$ cat src/rtl/pc_fetch_control.sv
// Fetch-side controller: streams a program image into instruction memory,
// then sequences the pc with branch, stall and out-of-image halt handling.
module pc_fetch_control #(
    parameter int MEM_BYTES = 128,
    parameter int CNT_W     = 8
) (
    input  logic             clk,
    input  logic             reset,
    input  logic             flashReq,
    input  logic             byteValid,
    input  logic [7:0]       byteData,
    output logic             byteReady,
    input  logic             flashDone,
    input  logic             stall,
    input  logic             branchTaken,
    input  logic [63:0]      branchTarget,
    output logic [63:0]      pc,
    output logic             flashEn,
    output logic [7:0]       flashInstruction,
    output logic             pcValid,
    output logic             halted,
    output logic             fetchError,
    output logic [CNT_W-1:0] bytesLoaded
);

    typedef enum logic [1:0] {
        IDLE,
        FLASH,
        RUN,
        HALT
    } state_t;

    localparam logic [CNT_W-1:0] FULL = CNT_W'(MEM_BYTES);

    state_t           state, state_n;
    logic             pend, pend_n;
    logic [63:0]      pc_n;
    logic [7:0]       fi_n;
    logic             rdy_n, en_n, pv_n, h_n, err_n;
    logic [CNT_W-1:0] bl_n;

    logic             accept, misalign, beyond, exit_now;
    logic [CNT_W-1:0] bl_inc;
    logic [63:0]      nxt, bl_ext;

    assign accept   = byteValid & byteReady;
    assign bl_inc   = bytesLoaded + CNT_W'(1);
    assign bl_ext   = 64'(bytesLoaded);
    assign nxt      = branchTaken ? branchTarget : pc + 64'd4;
    assign misalign = branchTaken & (branchTarget[1:0] != 2'b00);
    assign beyond   = nxt >= bl_ext;
    // A byte arriving with flashDone is written first: exit waits one cycle
    assign exit_now = pend | (flashDone & ~accept);

    always_comb begin
        state_n = state;
        pend_n  = pend;
        pc_n    = pc;
        fi_n    = flashInstruction;
        rdy_n   = byteReady;
        en_n    = flashEn;
        pv_n    = pcValid;
        h_n     = halted;
        err_n   = fetchError;
        bl_n    = bytesLoaded;
        if (flashReq) begin
            state_n = FLASH;
            pend_n  = 1'b0;
            pc_n    = '0;
            bl_n    = '0;
            rdy_n   = 1'b1;
            en_n    = 1'b1;
            pv_n    = 1'b0;
            h_n     = 1'b0;
            err_n   = 1'b0;
        end else begin
            unique case (1'b1)
                (state == FLASH): begin
                    if (accept) begin
                        pc_n  = bl_ext;
                        fi_n  = byteData;
                        bl_n  = bl_inc;
                        rdy_n = bl_inc < FULL;
                    end
                    if (exit_now) begin
                        pend_n = 1'b0;
                        pc_n   = '0;
                        rdy_n  = 1'b0;
                        en_n   = 1'b0;
                        if (bytesLoaded == '0) begin
                            state_n = HALT;
                            h_n     = 1'b1;
                        end else begin
                            state_n = RUN;
                            pv_n    = 1'b1;
                        end
                    end else if (flashDone) begin
                        pend_n = 1'b1;
                        rdy_n  = 1'b0;
                    end
                end
                (state == RUN): begin
                    if (!stall) begin
                        if (misalign | beyond) begin
                            state_n = HALT;
                            pv_n    = 1'b0;
                            h_n     = 1'b1;
                            err_n   = misalign;
                        end else begin
                            pc_n = nxt;
                        end
                    end
                end
                default: ;
            endcase
        end
    end

    always_ff @(posedge clk) begin
        if (reset) begin
            state            <= IDLE;
            pend             <= 1'b0;
            pc               <= '0;
            flashInstruction <= '0;
            byteReady        <= 1'b0;
            flashEn          <= 1'b0;
            pcValid          <= 1'b0;
            halted           <= 1'b0;
            fetchError       <= 1'b0;
            bytesLoaded      <= '0;
        end else begin
            state            <= state_n;
            pend             <= pend_n;
            pc               <= pc_n;
            flashInstruction <= fi_n;
            byteReady        <= rdy_n;
            flashEn          <= en_n;
            pcValid          <= pv_n;
            halted           <= h_n;
            fetchError       <= err_n;
            bytesLoaded      <= bl_n;
        end
    end

endmodule

$ cat config.mk
export PLATFORM = ihp-sg13g2
export DESIGN_NAME = pc_fetch_control
export DESIGN_NICKNAME = d
export VERILOG_FILES = /design/src/rtl/pc_fetch_control.sv
export SDC_FILE = /design/constraint.sdc
export NUM_CORES = 1
export LEC_CHECK = 0
export BUFFER_PORTS_ARGS = -buffer_cell sg13g2_buf_2
export CELL_PAD_IN_SITES_DETAIL_PLACEMENT = 1
export CELL_PAD_IN_SITES_GLOBAL_PLACEMENT = 2
export CORE_ASPECT_RATIO = 0.6
export CORE_MARGIN = 35
export CORE_UTILIZATION = 34
export DETAILED_ROUTE_END_ITERATION = 7
export PLACE_DENSITY_LB_ADDON = 0.1
export SYNTH_ARGS = -nofsm -noshare
export SYNTH_HDL_FRONTEND = slang
export SYNTH_SLANG_ARGS = --single-unit
$ cat constraint.sdc
create_clock -name clk -period 2.4 [get_ports clk]
set_input_delay 0.12 -clock clk [delete_from_list [all_inputs] [get_ports clk]]
set_output_delay 0.12 -clock clk [all_outputs]
set_load 0.02 [all_outputs]
==> results.tsv, run 1 <==
stage	metric	value	unit
detailed_routing	detail-routed via count per cell	5.61	
critical_path	Worst EP required	2.57	ns
critical_path	cell with the largest stage delay on the worst path	sg13g2_nor4_2	
critical_path	R2R depth	13	
grt	global-route wire length before repair	48200	µm
critical_path	reg-to-reg endpoint	pc[7]	
synth	Post-Syn Area	9880	µm²
critical_path	endpoint of the worst setup timing path	pc[7]	
detailed_routing	iteration-0 DRC count of the detailed router	227	
pwr	static leakage power	0.899	µW
clock_network	number of buffers added by the clock tree synthesis step	17	
synth	Primary FF master, synth	sg13g2_dfrbpq_1	
synth	Synth top area share	43.6	%
synth	average footprint of a synthesized cell	15.3	µm²
final_layout	fraction of layout cells with a size suffix above 1	22.1	%
pwr	share of power burned in the clock network	40.5	%
floorplan	DIE HEIGHT	202	µm
synth	number of synthesized register bits	88	
timing	Slew Limit Headroom	84.8	%
run_status	violations in the final reports	fanout limit	
synth	number of warning messages in the yosys log	1	
synth	Post-synth top cells	sg13g2_dfrbpq_1, sg13g2_and2_1, sg13g2_nand2_1	
final_layout	post-route non-filler standard cell count	1000	
clock_network	clock root cell	sg13g2_buf_8	
clock_network	clock tree from TritonCTS	built	
placed_design	dpl hpwl	28100	µm
pwr	worst vdd rail ir drop	3.09	mV
timing	final hold vios	0	
timing	unrepaired setup endpoints after global routing	yes	
floorplan	horizontal die dimension	290	µm
critical_path	delay of the slowest cell on the worst path	0.25	ns
floorplan	CORE AREA	28300	µm²
placed_design	count of port buffers added during placement	163	
final_layout	area used by sequential logic in the layout	4310	µm²
final_layout	layout overhead on the synthesized area	37.1	%
pwr	cell area power density	276	nW/µm²
placed_design	total placed cells including tap cells	948	
floorplan	Initial Util	35.0	%
pwr	Combinational Power Share	5.9	%
grt	Congestion Overflow GR	0	
synth	share of synthesized area occupied by flip-flops and latches	43.6	%
clock_network	CTS HTree Levels	4	
critical_path	critical path launch point	pc[5]	
clock_network	clock latency on the worst-skew pair	0.30	ns
floorplan	Well Taps	0	
critical_path	Crit path arrival time	2.54	ns
critical_path	reg2reg start	pc[5]	
critical_path	critical path, cell by cell	nand4_1 > nor4_2 > nand4_1 > buf_2 > buf_1 > or4_1 > a221oi_1 > and4_1 > a22oi_1 > or4_1 > buf_8 > a221oi_1 > nor3_1	
synth	cell count after synthesis	647	
grt	overall track demand over capacity in global routing	7.27	%
final_layout	Final nets	1073	
floorplan	floorplan die area	58600	µm²
clock_network	clock slew at the register clock pins of the worst setup and hold paths	0.03	ns
timing	Final Setup Violations	0	
critical_path	Critical Path Sink Type	register	
final_layout	total area of multi-input combinational cells	4960	µm²
critical_path	Worst Path Max Fanout	8	
final_layout	Antenna diodes	0	
critical_path	critical path class	reg2reg	
pwr	relative contribution of sequential cells to total power	53.6	%
detailed_routing	Antenna Violating Nets Remaining	0	
grt	largest net degree at the start of global routing	17	
grt	initial antenna violation count	0	
clock_network	CTS Buffer Depth	2	
floorplan	ports placed on the boundary	164	
timing	pins over their fanout limit	1	
timing	Final period util	99.0	%
timing	Slew Viols, Final	0	
synth	cell taking the most area after synthesis	sg13g2_dfrbpq_1	
timing	Slew @ Worst Pin	0.380	ns
placed_design	routability congestion estimate	0.590	
synth	most common cell in the synthesized netlist	sg13g2_dfrbpq_1	
detailed_routing	first-pass detailed-route iteration total	4	
floorplan	row cnt	34	
timing	Worst Skew	0.00724	ns
synth	cell types occupying the most area after synthesis	sg13g2_dfrbpq_1, sg13g2_and2_1, sg13g2_nor3_1	
synth	distinct cell type count of the synthesized netlist	32	
placed_design	area after detailed placement	12300	µm²
clock_network	clock tree sinks	88	
critical_path	Register-to-Register Setup Slack	0.03	ns
run_status	outcome	finished with violations	
final_layout	final standard cell area without fillers	13500	µm²
final_layout	final-layout fill cell count	2022	
worst_hold_path	worst min-delay path category	in2reg	
pwr	Net Sw Power	637	µW
timing	Period minus WS final	2.37	ns
detailed_routing	DR vias	5608	
grt	via count of the first global-routing pass	6181	
timing	highest attainable clock frequency	0.421	GHz
flow_run	Max Cap Violations	0	
detailed_routing	WL per Instance	33.5	µm
detailed_routing	drt drc	0	
critical_path	nature of the critical path startpoint	register	
detailed_routing	sum of routed wire length over all layers	33500	µm
pwr	cell internal pwr	3110	µW
pwr	net switching share of the total power	17.0	%
-- cells by family after synthesis --
| kind of cell | synth area share (%) |
|---|---|
| AO/OA/AOI/OAI | 10.4 |
| XOR/XNOR | 3.97 |
| buffers and inverters | 6.78 |
| flip-flops | 43.6 |
| multiplexers | 2.39 |
| other | 0.0735 |
| AND/OR/NAND/NOR | 32.8 |
-- final cells by class --
cell class                 count  share of cell area [%]
multi-input combinational    482                    36.6
inverter                      23                   0.924
clock buffer                  17                    5.53
clock inverter                 8                   0.321
sequential                    88                    31.8
timing repair buffer         294                    20.1
tie                           88                    4.71
-- per-layer routing --
metal   GRT usage [%]  wire [µm]  vias to the layer above
Metal5              0          0                        -
Metal4              0        247                        0
Metal3           13.8      17100                       59
Metal1              -          -                     2959
Metal2           15.3      16100                     2590
-- power groups by stage --
stage / sequential [µW] / clock [µW] / combinational [µW]
after CTS: 2000 / 1550 / 209
after global routing: 2000 / 1600 / 244
after detailed placement: 2020 / 0 / 199
after floorplan: 2030 / 0 / 107
after global placement: 2020 / 0 / 194
final: 2010 / 1520 / 222
-- metrics by stage --
step           setup WS (ns)  power (µW)  setup TNS, ns  util [%]  hold slack [ns]
5_1_grt               -0.119        3850          -4.12      47.9           0.0321
6_report              0.0252        3740              0      47.9           0.0315
3_5_place_dp          -0.135        2220          -4.16      43.4            0.278
2_1_floorplan          0.117        2130              0         -            0.179
3_3_place_gp         0.00248        2220              0      43.4            0.279
4_1_cts             0.000378        3770              0      47.0          0.00604
-- layout by cell type (no fill, tap or decap) --
cell / n
sg13g2_buf_2: 176
sg13g2_o21ai_1: 24
sg13g2_and3_1: 6
sg13g2_and4_1: 14
sg13g2_mux2_1: 13
sg13g2_nor2_1: 45
sg13g2_buf_16: 17
sg13g2_nand4_1: 29
sg13g2_nor3_2: 2
sg13g2_buf_1: 97
sg13g2_xnor2_1: 15
sg13g2_nand3_1: 27
sg13g2_nor2b_1: 9
sg13g2_a221oi_1: 9
sg13g2_nand2_2: 1
sg13g2_nor4_1: 19
sg13g2_a22oi_1: 16
sg13g2_a21oi_1: 31
sg13g2_a21o_1: 13
sg13g2_nand2b_1: 11
sg13g2_nand3b_1: 3
sg13g2_and2_1: 65
sg13g2_nor4_2: 5
sg13g2_dlygate4sd3_1: 9
sg13g2_or4_1: 5
sg13g2_or3_1: 7
sg13g2_tiehi: 88
sg13g2_nor2_2: 1
sg13g2_or2_1: 10
sg13g2_nor3_1: 38
sg13g2_xor2_1: 12
sg13g2_dfrbpq_1: 87
sg13g2_inv_1: 31
sg13g2_a21oi_2: 6
sg13g2_dfrbpq_2: 1
sg13g2_nand2_1: 46
sg13g2_buf_8: 8
sg13g2_buf_4: 4
-- worst min path at each step --
stage	from	endpoint	slack [ns]	cells after the start
CTS	byteData[1]	flashInstruction[1]	0.006	3
detailed placement	reset	state[0]	0.28	2
finish	byteData[1]	flashInstruction[1]	0.03	3
global route	byteData[1]	flashInstruction[1]	0.03	3
global placement	reset	state[0]	0.28	2
floorplan	reset	byteReady	0.18	1
-- repair_timing --
action                                  4_1_cts  5_1_grt
hold buffers                                  9        0
setup buffers                                 4       14
gates resized for setup                       3       26
pin swaps                                     6       16
endpoints found under the setup margin       57       68
hold endpoints to repair                     10        0
-- critical path: cells and delay by family (launching register included) --
family                 cells  cell delay (ns)
AO/OA/AOI/OAI              3             0.46
buffers and inverters      3             0.30
flip-flops                 1             0.19
AND/OR/NAND/NOR            7             1.30
-- sequential cells by signal, summed over array words and instances, names as in the netlist --
name / cells
pc: 64
flashEn: 1
byteReady: 1
bytesLoaded: 8
fetchError: 1
halted: 1
pcValid: 1
pend: 1
flashInstruction: 8
state: 2
Note: power is estimated with default switching activity, not from simulation.
==> run 2, diff against run 1 <==
--- a/config.mk
+++ b/config.mk
@@ -13,6 +13,7 @@
 export CORE_UTILIZATION = 34
 export DETAILED_ROUTE_END_ITERATION = 7
 export PLACE_DENSITY_LB_ADDON = 0.1
+export SETUP_SLACK_MARGIN = 0.4
 export SYNTH_ARGS = -nofsm -noshare
 export SYNTH_HDL_FRONTEND = slang
 export SYNTH_SLANG_ARGS = --single-unit
==> run 2 against run 1 <==
Net effect: the run still ends with fanout limit unresolved; highest routed layer is now Metal5; sequential share of layout area barely moved; register-to-register slack improved by 0.06 ns; critical endpoint is now pc[4]; power is 1.4% higher.
==> results.tsv, run 2 (synthesis results as in run 1) <==
stage	metric	value	unit	change
run_status	outcome	finished with violations		
run_status	violations in the final reports	fanout limit		
timing	Slew @ Worst Pin	0.394	ns	+0.0139 ns
critical_path	delay of the slowest cell on the worst path	0.24	ns	about the same
timing	highest attainable clock frequency	0.432	GHz	+2.5%
timing	unrepaired setup endpoints after global routing	yes		
floorplan	CORE AREA	28300	µm²	unchanged
clock_network	clock root cell	sg13g2_buf_8		
critical_path	number of buffers and inverters on the critical path	5		+2
grt	overall track demand over capacity in global routing	7.22	%	-0.051 points
placed_design	pre-CTS worst setup slack	0.0273	ns	+0.162 ns
flow_run	Max Cap Violations	0		unchanged
detailed_routing	sum of routed wire length over all layers	33200	µm	-0.61%
timing	Worst Skew	0.00823	ns	+0.000990 ns
timing	worst slack on hold paths	0.0427	ns	+0.0111 ns
grt	largest net degree at the start of global routing	17		unchanged
grt	Congestion Overflow GR	0		unchanged
final_layout	most frequent cells in the layout	sg13g2_buf_2, sg13g2_tiehi, sg13g2_buf_1		
clock_network	clock tree from TritonCTS	built		
floorplan	Well Taps	0		unchanged
clock_network	clock latency on the worst-skew pair	0.30	ns	about the same
timing	Final Setup Violations	0		unchanged
detailed_routing	detail-routed via count per cell	5.66		+0.85%
detailed_routing	first-pass detailed-route iteration total	4		unchanged
timing	Slew Limit Headroom	84.3	%	-0.55 points
detailed_routing	WL per Instance	33.3	µm	-0.51%
final_layout	layout overhead on the synthesized area	38.0	%	
final_layout	Final nets	1065		-0.75%
pwr	worst vdd rail ir drop	4.96	mV	+61%
final_layout	most frequent standard cell in the layout excluding fill and tap cells	sg13g2_buf_2		
timing	Period minus WS final	2.32	ns	-0.0582 ns
detailed_routing	iteration-0 DRC count of the detailed router	275		+21%
worst_hold_path	worst hold path depth	3		unchanged
final_layout	registers with the highest flip-flop counts	pc: 64 flops, bytesLoaded: 8 flops, flashInstruction: 8 flops		
critical_path	reg2reg start	pc[40]		
clock_network	CTS Buffer Depth	2		unchanged
timing	pins over their fanout limit	1		unchanged
critical_path	critical path, cell by cell	and4_1 > and4_1 > nand4_1 > buf_2 > or2_1 > buf_1 > buf_1 > buf_2 > xor2_1 > a22oi_1 > a21o_1 > nor4_2 > buf_2 > or2_1 > mux2_1		
worst_hold_path	Min-Delay Endpoint	byteReady		
floorplan	ports placed on the boundary	164		unchanged
timing	final hold vios	0		unchanged
final_layout	number of flip-flops under the largest register name	64		unchanged
timing	setup TNS after final layout	0	ns	unchanged
placed_design	count of port buffers added during placement	163		unchanged
critical_path	cell with the largest stage delay on the worst path	sg13g2_dfrbpq_2		
clock_network	clock slew at the register clock pins of the worst setup and hold paths	0.03	ns	about the same
placed_design	routability congestion estimate	0.610		+3.4%
timing	Slew Viols, Final	0		unchanged
final_layout	fraction of layout cells with a size suffix above 1	24.5	%	+2.4 points
floorplan	DIE HEIGHT	202	µm	unchanged
timing	minimum setup slack in the final design	0.0834	ns	+0.0582 ns
floorplan	row cnt	34		unchanged
floorplan	horizontal die dimension	290	µm	unchanged
clock_network	CTS HTree Levels	4		unchanged
final_layout	Biggest register	pc		
critical_path	critical path class	reg2reg		
clock_network	number of buffers added by the clock tree synthesis step	17		unchanged
critical_path	nature of the critical path startpoint	register		
final_layout	Post-Route Utilization	48.2	%	+0.30 points
grt	via count of the first global-routing pass	6186		+0.081%
pwr	total power	3800	µW	+1.4%
worst_hold_path	worst min-delay path startpoint	flashReq		
placed_design	dpl hpwl	27700	µm	-1.5%
critical_path	Critical Path Sink Type	register		
grt	initial antenna violation count	0		unchanged
critical_path	Worst Path Max Fanout	8		unchanged
detailed_routing	drt drc	0		unchanged
critical_path	Register-to-Register Setup Slack	0.08	ns	+0.06 ns
worst_hold_path	worst min-delay path category	in2reg		
pwr	static leakage power	0.895	µW	-0.49%
detailed_routing	DR vias	5650		+0.75%
critical_path	Crit path arrival time	2.50	ns	-0.04 ns
critical_path	reg-to-reg endpoint	pc[4]		
critical_path	Worst path top cell family by delay	simple AND/OR/NAND/NOR gates		
clock_network	clock tree sinks	88		unchanged
grt	global-route wire length before repair	47900	µm	-0.69%
critical_path	library cell appearing most often on the critical path	sg13g2_buf_2		
critical_path	R2R depth	15		+2
floorplan	floorplan die area	58600	µm²	unchanged
critical_path	critical path launch point	pc[40]		
floorplan	Initial Util	35.0	%	unchanged
final_layout	Antenna diodes	0		unchanged
critical_path	Worst EP required	2.58	ns	about the same
pwr	cell area power density	278	nW/µm²	+0.79%
timing	Final period util	96.5	%	-2.4 points
detailed_routing	Antenna Violating Nets Remaining	0		unchanged
[run 2: cell count changes in the layout (fill, tap and decap cells not counted), moves of 3 or more]
cell             before  now
sg13g2_buf_2        176  180
sg13g2_buf_8          8   11
sg13g2_dfrbpq_2       1   14
sg13g2_buf_1         97   87
sg13g2_dfrbpq_1      87   74
[run 2: per-layer routing]
layer / track usage [%] / share of wire (%) / wire, µm
Metal5: 0.0926 / 0.48 / 159
Metal4: 0.0426 / 1.5 / 489
Metal3: 14.1 / 53 / 17700
Metal2: 14.6 / 45 / 14900
[run 2: worst max path at each step]
stage,endpoint,slack [ns],cells past startpoint
3_5_place_dp,pc[47],0.03,14
5_1_grt,pc[2],-0.06,15
2_1_floorplan,pc[60],0.28,15
6_report,pc[4],0.08,15
4_1_cts,pc[57],0.15,14
3_3_place_gp,pc[60],0.08,14
[run 2: area by class of cell]
| type | instances | area [µm²] |
|---|---|---|
| sequential | 88 | 4340 |
| clock inverter | 8 | 43.5 |
| tie | 88 | 639 |
| fill | 2018 | 14600 |
| timing repair buffer | 286 | 2700 |
| inverter | 23 | 125 |
| multi-input combinational | 482 | 4990 |
| clock buffer | 24 | 800 |
[run 2: through the flow]
stage          cells  cell area [µm²]
2_1_floorplan    734            10600
3_3_place_gp     937            12300
3_5_place_dp     937            12300
4_1_cts          995            13500
5_1_grt          999            13600
6_report         999            13600
[run 2: worst reg2reg max path, delay by kind of cell (launching register included)]
kind	cells	stage delay, ns
buf+inv	5	0.49
xor+xnor	1	0.10
flops	1	0.24
mux	1	0.18
compound gates	2	0.23
simple gates	6	0.96
[run 2: power by group]
group	internal, µW	total (µW)	switching [µW]
combinational	102	225	122
clock	1040	1570	524
sequential	2000	2010	5.95
[run 2: timing repair]
item,in CTS,in global routing
setup buffers,16,4
gates cloned,0,0
pin swaps,22,9
gates resized for setup,20,12
hold buffers,10,0
endpoints found under the hold margin,11,0
endpoints found under the setup margin,68,68
==> run 3, diff against run 2 <==
--- a/config.mk
+++ b/config.mk
@@ -5,15 +5,16 @@
 export SDC_FILE = /design/constraint.sdc
 export NUM_CORES = 1
 export LEC_CHECK = 0
-export BUFFER_PORTS_ARGS = -buffer_cell sg13g2_buf_2
 export CELL_PAD_IN_SITES_DETAIL_PLACEMENT = 1
 export CELL_PAD_IN_SITES_GLOBAL_PLACEMENT = 2
 export CORE_ASPECT_RATIO = 0.6
 export CORE_MARGIN = 35
-export CORE_UTILIZATION = 34
+export CORE_UTILIZATION = 40
 export DETAILED_ROUTE_END_ITERATION = 7
+export DONT_BUFFER_PORTS = 1
 export PLACE_DENSITY_LB_ADDON = 0.1
 export SETUP_SLACK_MARGIN = 0.4
+export SLEW_MARGIN = 20
 export SYNTH_ARGS = -nofsm -noshare
 export SYNTH_HDL_FRONTEND = slang
 export SYNTH_SLANG_ARGS = --single-unit
==> run 3 against run 2 <==
Net effect: the flow still finishes with violations (fanout limit); sequential power is essentially flat; worst setup slack lost 0.033 ns; register-to-register slack lost 0.03 ns; cell area shrank 7.5%; largest power group unchanged.
==> results.tsv, run 3 (synthesis results as in run 1) <==
stage	metric	value	unit	change
critical_path	Worst Path Max Fanout	7		-1
detailed_routing	WL per Instance	38.8	µm	+17%
detailed_routing	DR vias	5334		-5.6%
timing	Final period util	97.9	%	+1.4 points
clock_network	clock latency on the worst-skew pair	0.30	ns	about the same
detailed_routing	drt drc	0		unchanged
clock_network	clock tree sinks	88		unchanged
detailed_routing	Antenna Violating Nets Remaining	0		unchanged
timing	Slew @ Worst Pin	0.357	ns	-0.0375 ns
critical_path	Worst EP required	2.56	ns	-0.02 ns
floorplan	CORE AREA	23700	µm²	-16%
floorplan	horizontal die dimension	273	µm	-5.9%
grt	global-route wire length before repair	47500	µm	-0.80%
floorplan	ports placed on the boundary	164		unchanged
timing	Slew Viols, Final	0		unchanged
floorplan	row cnt	31		-8.8%
critical_path	reg2reg start	pc[20]		
final_layout	fraction of layout cells with a size suffix above 1	10.1	%	-14 points
grt	overall track demand over capacity in global routing	8.28	%	+1.1 points
detailed_routing	detail-routed via count per cell	6.17		+9.0%
critical_path	critical path class	reg2reg		
timing	Worst Skew	0.00557	ns	-0.00266 ns
final_layout	Final nets	931		-13%
floorplan	Well Taps	0		unchanged
final_layout	number of flip-flops under the largest register name	64		unchanged
clock_network	CTS Buffer Depth	2		unchanged
placed_design	total placed cells including tap cells	787		-16%
run_status	outcome	finished with violations		
flow_run	Max Cap Violations	0		unchanged
pwr	worst vdd rail ir drop	9.31	mV	+88%
placed_design	routability congestion estimate	0.615		+0.79%
clock_network	clock slew at the register clock pins of the worst setup and hold paths	0.03	ns	about the same
final_layout	most frequent standard cell in the layout excluding fill and tap cells	sg13g2_buf_1		
clock_network	number of buffers added by the clock tree synthesis step	17		unchanged
grt	initial antenna violation count	0		unchanged
run_status	violations in the final reports	fanout limit		
clock_network	clock root cell	sg13g2_buf_8		
grt	Congestion Overflow GR	0		unchanged
detailed_routing	iteration-0 DRC count of the detailed router	315		+15%
timing	worst slack on hold paths	0.0333	ns	-0.00932 ns
timing	unrepaired setup endpoints after global routing	yes		
critical_path	nature of the critical path startpoint	register		
pwr	static leakage power	0.685	µW	-23%
placed_design	area after detailed placement	10800	µm²	-12%
grt	via count of the first global-routing pass	5697		-7.9%
timing	Slew Limit Headroom	85.8	%	+1.5 points
floorplan	DIE HEIGHT	192	µm	-5.1%
floorplan	Initial Util	41.6	%	+6.7 points
final_layout	layout overhead on the synthesized area	27.5	%	
final_layout	Antenna diodes	0		unchanged
detailed_routing	sum of routed wire length over all layers	33600	µm	+1.0%
pwr	cell area power density	299	nW/µm²	+7.2%
timing	pins over their fanout limit	1		unchanged
detailed_routing	wire length the detailed router placed on Metal2	15500	µm	+4.0%
worst_hold_path	worst min-delay path startpoint	stall		
critical_path	Crit path arrival time	2.51	ns	about the same
detailed_routing	amount of wire on Metal4 after detailed routing	452	µm	-7.6%
timing	minimum setup slack in the final design	0.0507	ns	-0.0327 ns
final_layout	most frequent cells in the layout	sg13g2_buf_1, sg13g2_tiehi, sg13g2_dfrbpq_1		
timing	Period minus WS final	2.35	ns	+0.0327 ns
detailed_routing	first-pass detailed-route iteration total	4		unchanged
timing	highest attainable clock frequency	0.426	GHz	-1.4%
timing	Final Setup Violations	0		unchanged
worst_hold_path	worst min-delay path category	in2reg		
final_layout	final standard cell area without fillers	12600	µm²	-7.5%
final_layout	registers with the highest flip-flop counts	pc: 64 flops, bytesLoaded: 8 flops, flashInstruction: 8 flops		
detailed_routing	total Metal3 wirelength after detailed routing	17600	µm	-0.45%
floorplan	floorplan die area	52300	µm²	-11%
clock_network	clock tree from TritonCTS	built		
grt	largest net degree at the start of global routing	38		+21
final_layout	post-route non-filler standard cell count	865		-13%
timing	final hold vios	0		unchanged
placed_design	pre-CTS worst setup slack	-0.0784	ns	-0.106 ns
final_layout	Biggest register	pc		
critical_path	Critical Path Sink Type	register		
placed_design	dpl hpwl	27300	µm	-1.4%
critical_path	critical path launch point	pc[20]		
clock_network	CTS HTree Levels	4		unchanged
placed_design	count of port buffers added during placement	0		-100%
run 3: layout make-up:
cell class | instances | area [µm²]
clock buffers | 24 | 800
multi-input cells | 482 | 5000
tie cells | 88 | 639
repair buffers | 152 | 1660
fillers | 1641 | 11100
inverters | 23 | 125
flip-flops and latches | 88 | 4330
clock inverters | 8 | 43.5
run 3: metrics by stage:
stage	TNS [ns]	util (%)	power [µW]
after floorplan	0	-	2140
after global placement	-0.0807	45.5	2160
after detailed placement	-1.60	45.5	2160
after CTS	0	52.4	3770
after global routing	-0.133	53.1	3870
final	0	53.1	3760
run 3: power breakdown:
group          switching [µW]  total, µW  internal, µW
registers                12.8       2010          2000
clock network             516       1560          1040
logic                     104        192          87.5
total                     633       3760          3130
run 3: path summary, 6_finish.rpt:
check                             endpoint  slack, ns  cells after the start
worst max-delay path                 pc[3]       0.05                     13
worst max register to register       pc[3]       0.05                     13
worst min-delay path            fetchError       0.03                      3
worst min register to register      pc[33]       0.33                      1
run 3: layer usage:
metal / share of wire, % / vias up / GRT usage (%)
Metal4: 1.3 / 4 / 0
Metal1: - / 2692 / -
Metal3: 52 / 102 / 15.6
Metal2: 46 / 2536 / 17.7
Metal5: 0.024 / - / 0
run 3: worst max-delay path, stage by stage, from the launching register on:
cell and delay [ns]:
sg13g2_dfrbpq_1 0.19, sg13g2_buf_1 0.21, sg13g2_and3_1 0.21, sg13g2_nand3_1 0.15, sg13g2_nor3_1 0.20, sg13g2_and3_1 0.19
sg13g2_o21ai_1 0.09, sg13g2_a21oi_1 0.13, sg13g2_nand4_1 0.21, sg13g2_nor4_2 0.21, sg13g2_buf_4 0.18, sg13g2_buf_1 0.08
sg13g2_nor3_2 0.04, sg13g2_nor3_2 0.12
run 3: repair_timing:
item | CTS | global route
setup buffers | 26 | 7
pin swaps | 22 | 16
gates resized for setup | 48 | 13
endpoints found under the setup margin | 68 | 68
hold endpoints to repair | 13 | 0
hold buffers | 12 | 0
gates cloned | 0 | 0
